--- config.mk ---
export PLATFORM = ihp-sg13g2
export DESIGN_NAME = mul_pipe_fu
export DESIGN_NICKNAME = d
export VERILOG_FILES = /design/src/rtl/mul_pipe_fu_pkg.sv /design/src/rtl/mul_pipe_fu_stage.sv /design/src/rtl/mul_pipe_fu.sv
export SDC_FILE = /design/constraint.sdc
export NUM_CORES = 2
export LEC_CHECK = 0
export BUFFER_PORTS_ARGS = -buffer_cell sg13g2_buf_2
export CORE_MARGIN = 20
export CORE_UTILIZATION = 27
export CTS_CLUSTER_DIAMETER = 30
export CTS_CLUSTER_SIZE = 5
export DETAILED_ROUTE_END_ITERATION = 16
export SLEW_MARGIN = 20
export SYNTH_ARGS = -nofsm -noshare
export SYNTH_HDL_FRONTEND = slang
export SYNTH_SLANG_ARGS = --single-unit
export TNS_END_PERCENT = 5
--- constraint.sdc ---
create_clock -name clock -period 8.5 [get_ports clock]
set_input_delay 0.85 -clock clock [delete_from_list [all_inputs] [get_ports clock]]
set_output_delay 0.85 -clock clock [all_outputs]
set_load 0.1 [all_outputs]
--- src/rtl/mul_pipe_fu_pkg.sv ---
// Shared definitions for the pipelined RV32M multiply unit: funct3 codes,
// the default-width stage record and operand-extension helpers.
package mul_pipe_fu_pkg;

    localparam logic [2:0] M_MUL    = 3'b000;
    localparam logic [2:0] M_MULH   = 3'b001;
    localparam logic [2:0] M_MULHSU = 3'b010;
    localparam logic [2:0] M_MULHU  = 3'b011;

    localparam int DEF_XLEN  = 32;
    localparam int DEF_TAG_W = 7;
    localparam int DEF_ROB_W = 6;

    // Stage record at the default configuration; the top rebuilds the same
    // shape from its own parameters and hands it to the stages as a type.
    typedef struct packed {
        logic                  valid;
        logic [2:0]            funct3;
        logic [2*DEF_XLEN-1:0] mcand;
        logic [2*DEF_XLEN-1:0] mplier;
        logic [2*DEF_XLEN-1:0] acc;
        logic [DEF_TAG_W-1:0]  dest_prf;
        logic [DEF_ROB_W-1:0]  rob_idx;
    } mul_stage_t;

    // Any funct3 outside MUL/MULH/MULHSU behaves as MULHU.
    function automatic logic mcand_signed(input logic [2:0] funct3);
        return (funct3 == M_MUL) || (funct3 == M_MULH) || (funct3 == M_MULHSU);
    endfunction

    function automatic logic mplier_signed(input logic [2:0] funct3);
        return (funct3 == M_MUL) || (funct3 == M_MULH);
    endfunction

    function automatic logic result_is_low(input logic [2:0] funct3);
        return funct3 == M_MUL;
    endfunction

endpackage

--- src/rtl/mul_pipe_fu_stage.sv ---
// One partial-product stage: folds one multiplier chunk into the running
// accumulator and registers the whole op record.
module mul_pp_stage
    import mul_pipe_fu_pkg::*;
#(
    parameter int  XLEN      = DEF_XLEN,
    parameter int  STAGES    = 4,
    parameter int  STAGE_IDX = 0,
    parameter type stage_t   = mul_stage_t
) (
    input  logic   clock,
    input  logic   reset_n,
    input  logic   flush_i,
    input  logic   advance_i,
    input  stage_t stage_i,
    output stage_t stage_o
);

    localparam int W2    = 2 * XLEN;
    localparam int CHUNK = W2 / STAGES;
    localparam int SHIFT = STAGE_IDX * CHUNK;

    logic [CHUNK-1:0] mplier_chunk;
    logic [W2-1:0]    product;
    logic [W2-1:0]    partial;
    stage_t           stage_d;
    stage_t           stage_q;

    // The chunk is taken as unsigned: with the multiplier already extended
    // to 2*XLEN, summing unsigned chunks gives the exact product mod 2^(2*XLEN).
    always_comb begin
        mplier_chunk = stage_i.mplier[SHIFT +: CHUNK];
        product      = stage_i.mcand * W2'(mplier_chunk);
        partial      = product << SHIFT;

        stage_d = stage_q;
        if (flush_i) begin
            stage_d.valid = 1'b0;
        end else if (advance_i) begin
            stage_d     = stage_i;
            stage_d.acc = stage_i.acc + partial;
        end
    end

    always_ff @(posedge clock or negedge reset_n) begin
        if (!reset_n) begin
            stage_q <= '0;
        end else begin
            stage_q <= stage_d;
        end
    end

    assign stage_o = stage_q;

endmodule

--- src/rtl/mul_pipe_fu.sv ---
// Pipelined RV32M multiply unit (MUL/MULH/MULHSU/MULHU) with issue handshake,
// complete-stage backpressure and mispredict flush.
module mul_pipe_fu
    import mul_pipe_fu_pkg::*;
#(
    parameter int  XLEN      = 32,
    parameter int  STAGES    = 4,
    parameter int  PHYS_REGS = 128,
    parameter int  ROB_DEPTH = 64,
    localparam int TAG_W     = $clog2(PHYS_REGS),
    localparam int ROB_W     = $clog2(ROB_DEPTH),
    localparam int BUSY_W    = $clog2(STAGES + 1)
) (
    input  logic              clock,
    input  logic              reset_n,
    input  logic              flush_i,
    input  logic              req_valid_i,
    output logic              req_ready_o,
    input  logic [2:0]        req_funct3_i,
    input  logic [XLEN-1:0]   req_src1_i,
    input  logic [XLEN-1:0]   req_src2_i,
    input  logic [TAG_W-1:0]  req_dest_prf_i,
    input  logic [ROB_W-1:0]  req_rob_idx_i,
    output logic              resp_valid_o,
    input  logic              resp_ready_i,
    output logic [XLEN-1:0]   resp_value_o,
    output logic [TAG_W-1:0]  resp_dest_prf_o,
    output logic [ROB_W-1:0]  resp_rob_idx_o,
    output logic [BUSY_W-1:0] busy_o
);

    typedef struct packed {
        logic              valid;
        logic [2:0]        funct3;
        logic [2*XLEN-1:0] mcand;
        logic [2*XLEN-1:0] mplier;
        logic [2*XLEN-1:0] acc;
        logic [TAG_W-1:0]  dest_prf;
        logic [ROB_W-1:0]  rob_idx;
    } stage_t;

    stage_t            req_stage;
    stage_t            stage_in  [STAGES];
    stage_t            stage_out [STAGES];
    stage_t            tail;
    logic              advance;
    logic              accept;
    logic [BUSY_W-1:0] busy_cnt;
    logic              unused_tail;

    assign tail    = stage_out[STAGES-1];
    // Whole-pipe stall: bubbles are not squeezed out behind a blocked result.
    assign advance = !tail.valid || resp_ready_i;
    assign accept  = req_valid_i && advance && !flush_i;

    always_comb begin
        req_stage          = '0;
        req_stage.valid    = accept;
        req_stage.funct3   = req_funct3_i;
        req_stage.mcand    = mcand_signed(req_funct3_i)
                           ? {{XLEN{req_src1_i[XLEN-1]}}, req_src1_i}
                           : {{XLEN{1'b0}}, req_src1_i};
        req_stage.mplier   = mplier_signed(req_funct3_i)
                           ? {{XLEN{req_src2_i[XLEN-1]}}, req_src2_i}
                           : {{XLEN{1'b0}}, req_src2_i};
        req_stage.dest_prf = req_dest_prf_i;
        req_stage.rob_idx  = req_rob_idx_i;
    end

    for (genvar k = 0; k < STAGES; k++) begin : g_stage
        if (k == 0) begin : g_head
            assign stage_in[k] = req_stage;
        end else begin : g_link
            assign stage_in[k] = stage_out[k-1];
        end

        mul_pp_stage #(
            .XLEN      (XLEN),
            .STAGES    (STAGES),
            .STAGE_IDX (k),
            .stage_t   (stage_t)
        ) u_stage (
            .clock     (clock),
            .reset_n   (reset_n),
            .flush_i   (flush_i),
            .advance_i (advance),
            .stage_i   (stage_in[k]),
            .stage_o   (stage_out[k])
        );
    end

    always_comb begin
        busy_cnt = '0;
        for (int i = 0; i < STAGES; i++) begin
            busy_cnt = busy_cnt + BUSY_W'(stage_out[i].valid);
        end
    end

    assign req_ready_o     = advance;
    assign resp_valid_o    = tail.valid;
    assign resp_value_o    = result_is_low(tail.funct3) ? tail.acc[XLEN-1:0]
                                                        : tail.acc[2*XLEN-1:XLEN];
    assign resp_dest_prf_o = tail.dest_prf;
    assign resp_rob_idx_o  = tail.rob_idx;
    assign busy_o          = busy_cnt;

    // Operands are fully consumed by the last stage; only acc leaves the unit.
    assign unused_tail = ^{tail.mcand, tail.mplier};

endmodule
==> summary.txt <==
Setup path
  – CP Capture Type: register
  – Crit path DAT: 7990 ps
  – Worst stage delay on the critical path: approximately 440 ps
  – Most frequent CP cell: o21ai_1
  – CP Max Fanout: 8
  – Critical Path RT: approximately 9000 ps
  – Critical path type: reg -> reg
  – CP startpoint kind: register
  – Slowest cell on crit path: o21ai_1

Logic synthesis
  – Mapped Area: 143000 um^2
  – Count leader, synth: xnor2_1
  – Yosys Warn Count: 1
  – Syn Inst Count: 12551
  – Yosys cell types: 38
  – Ys flop type: dfrbpq_1
  – Register area share after synthesis: 14.5%
  – Synth area leader: xnor2_1
  – Post-synth top cells: xnor2_1 (2149), nand2_1 (2144), o21ai_1 (1361)
  – Syn Nets: around 13000
  – Area share of xor/xnor cells in the synthesized design: between 20% and 30%
  – Flop and latch count out of synthesis: between 400 and 500
  – Largest family of logic cells by synthesized area: XOR/XNOR gates
  – Mux contribution to synthesized area: under 10%
  – Top cells by area in the synthesized netlist: xnor2_1 (22%), dfrbpq_1 (14%), nand2_1 (11%)
  – Mapped Avg Cell Area: roughly 11 um^2
  – Share of the synthesized area in the top cell type: between 20% and 30%
  – Simple-Gate Fraction of Synth Area: around a quarter
  – Compound-cell area share of the yosys netlist: 17.8%

Placement
  – GP Congestion: between 0.5 and 0.6
  – HPWL after detailed placement: between 200 and 300 mm
  – Port bufs: 134
  – Dpl cells: around 12000

Route
  – Initial DRC Count: 4056
  – Drt pass-1 iters: 5
  – Final wirelength: 328 mm
  – DRC Markers: 0
  – Drt wl/cell: roughly 27 um
  – Via density: between 6 and 7
  – Vias after detailed routing: ~76000
  – DRT antenna net count: 0

Timing
  – Setup_tns: 0 ps
  – Final Hold Vio Count: 0
  – Period utilization: a little over 90%
  – Setup-failing EPs final: 0
  – Slew Limit Headroom: between 60% and 70%
  – Max Freq: 0.129 GHz
  – Post-layout min period: just under 8000 ps
  – Max Clock Skew: 60.6 ps
  – Slew Viols, Final: 0
  – Worst Tran Pin Value: about 760 ps
  – Max-fanout violation count: 1

Clock tree
  – Root Buffer: buf_16
  – Clock Latency Late Sink: 440 ps
  – H-tree Lvls: 5
  – Inserted Clock Buffers: 171
  – CTS tree: built
  – Max Root-Sink Buffers: 4
  – Reg clk slew, reported paths: ~20 ps
  – CTS sink cnt: 424
  – CTS Hold Bufs: 0

Floorplanning
  – Starting Density: between 20% and 30%
  – Die span in y: ~770 um
  – TAP cells: 0
  – # IOs: ~140
  – Die W: 769 um
  – Full die area: a little under 600000 um^2
  – CORE AREA: ~530000 um^2
  – FP Rows: 192

Cells and area
  – Max FFs per register: about 420
  – FILL cells: around 36000
  – Fin util: between 20 and 30%
  – Non-Filler Instances: approximately 12000
  – Synth-to-layout area growth: 2.69%
  – Share of cells above drive strength 1: between 3 and 4%
  – Nets: between 10000 and 15000

Flow run
  – Max cap viols: 0

Global routing
  – Initial antenna violation count: 3
  – Tot GR Track Use: slightly below 7%
  – First-pass GRT wire length: ~490 mm
  – Largest net degree at the start of global routing: 17
  – Grt ovf: 0
  – Vias in the first global route: roughly 72000

Hold path
  – Worst min-delay path class: reg -> reg

Outcome
  – Failing checks: max-fanout violations
  – Status: finished, violations left
-- cells in the final DEF (no fill, tap or decap), types with 393 or more instances in the layout --
| cell type | synthesis | final |
|---|---|---|
| a21oi_1 | 760 | 760 |
| and2_1 | 402 | 402 |
| buf_1 | 1113 | 718 |
| dfrbpq_1 | 424 | 424 |
| inv_1 | 370 | 393 |
| nand2_1 | 2144 | 2144 |
| nor2_1 | 862 | 862 |
| o21ai_1 | 1361 | 1361 |
| xnor2_1 | 2149 | 2149 |
| xor2_1 | 625 | 625 |
-- through the flow --
| stage | hold slack (ps) | setup WS, ps | area (um^2) |
|---|---|---|---|
| finish | 279 | 768 | 147000 |
| global route | 202 | -9.38 | 147000 |
| CTS | 240 | 670 | 147000 |
| detailed placement | 276 | 473 | 138000 |
| global placement | 271 | 481 | 138000 |
| floorplan | 262 | 1800 | 143000 |
-- final cells by class --
type,count,area [um^2],area share (%)
inverter,371,2020,1.37
clock buffer,196,8480,5.76
timing repair buffer,863,6530,4.44
antenna,1,5.44,0.00370
sequential,424,20800,14.1
clock inverter,51,336,0.228
multi-input combinational,10396,109000,74.1
-- critical path, delay by kind of cell, from the launching register on --
family / cells / cell delay [ps]
XOR/XNOR: 9 / 1470
AND/OR/NAND/NOR: 8 / 1120
AO/OA/AOI/OAI: 25 / 3840
buffers and inverters: 4 / 820
flip-flops: 1 / 300
-- repair_timing --
action                                  CTS  global route
endpoints found under the setup margin    0             3
setup buffers                             0            17
hold endpoints to repair                  0             0
resized for setup                         0             3
-- cells by family after synthesis --
family,Yosys count
simple gates,4713
buf+inv,1731
xor+xnor,2774
flops,424
compound gates,2615
mux,294
-- per-layer routing --
metal | up-vias | track usage (%) | routed length [um]
Metal5 | - | 0.0215 | 580
Metal4 | 39 | 0.211 | 15100
Metal1 | 39870 | - | -
Metal2 | 34116 | 15.4 | 156000
Metal3 | 1960 | 12.2 | 156000
-- path summary, 6_finish.rpt --
check                           cells past startpoint                       startpoint                              to  slack [ps]
worst max-delay path                               46  g_stage[0].u_stage.stage_o[147]  g_stage[1].u_stage.stage_o[74]         770
worst min-delay path                                2   g_stage[0].u_stage.stage_o[28]  g_stage[0].u_stage.stage_o[28]         280
worst max register to register                     46  g_stage[0].u_stage.stage_o[147]  g_stage[1].u_stage.stage_o[74]         770
worst min register to register                      2   g_stage[0].u_stage.stage_o[28]  g_stage[0].u_stage.stage_o[28]         280
max in group asynchronous                           8                          reset_n   g_stage[0].u_stage.stage_o[7]        5900
min in group asynchronous                           1                          reset_n  g_stage[1].u_stage.stage_o[13]         710
Power is left out: the tool's default activity adds up to more than one toggle a clock period on the data nets, which glitch-free logic cannot reach.
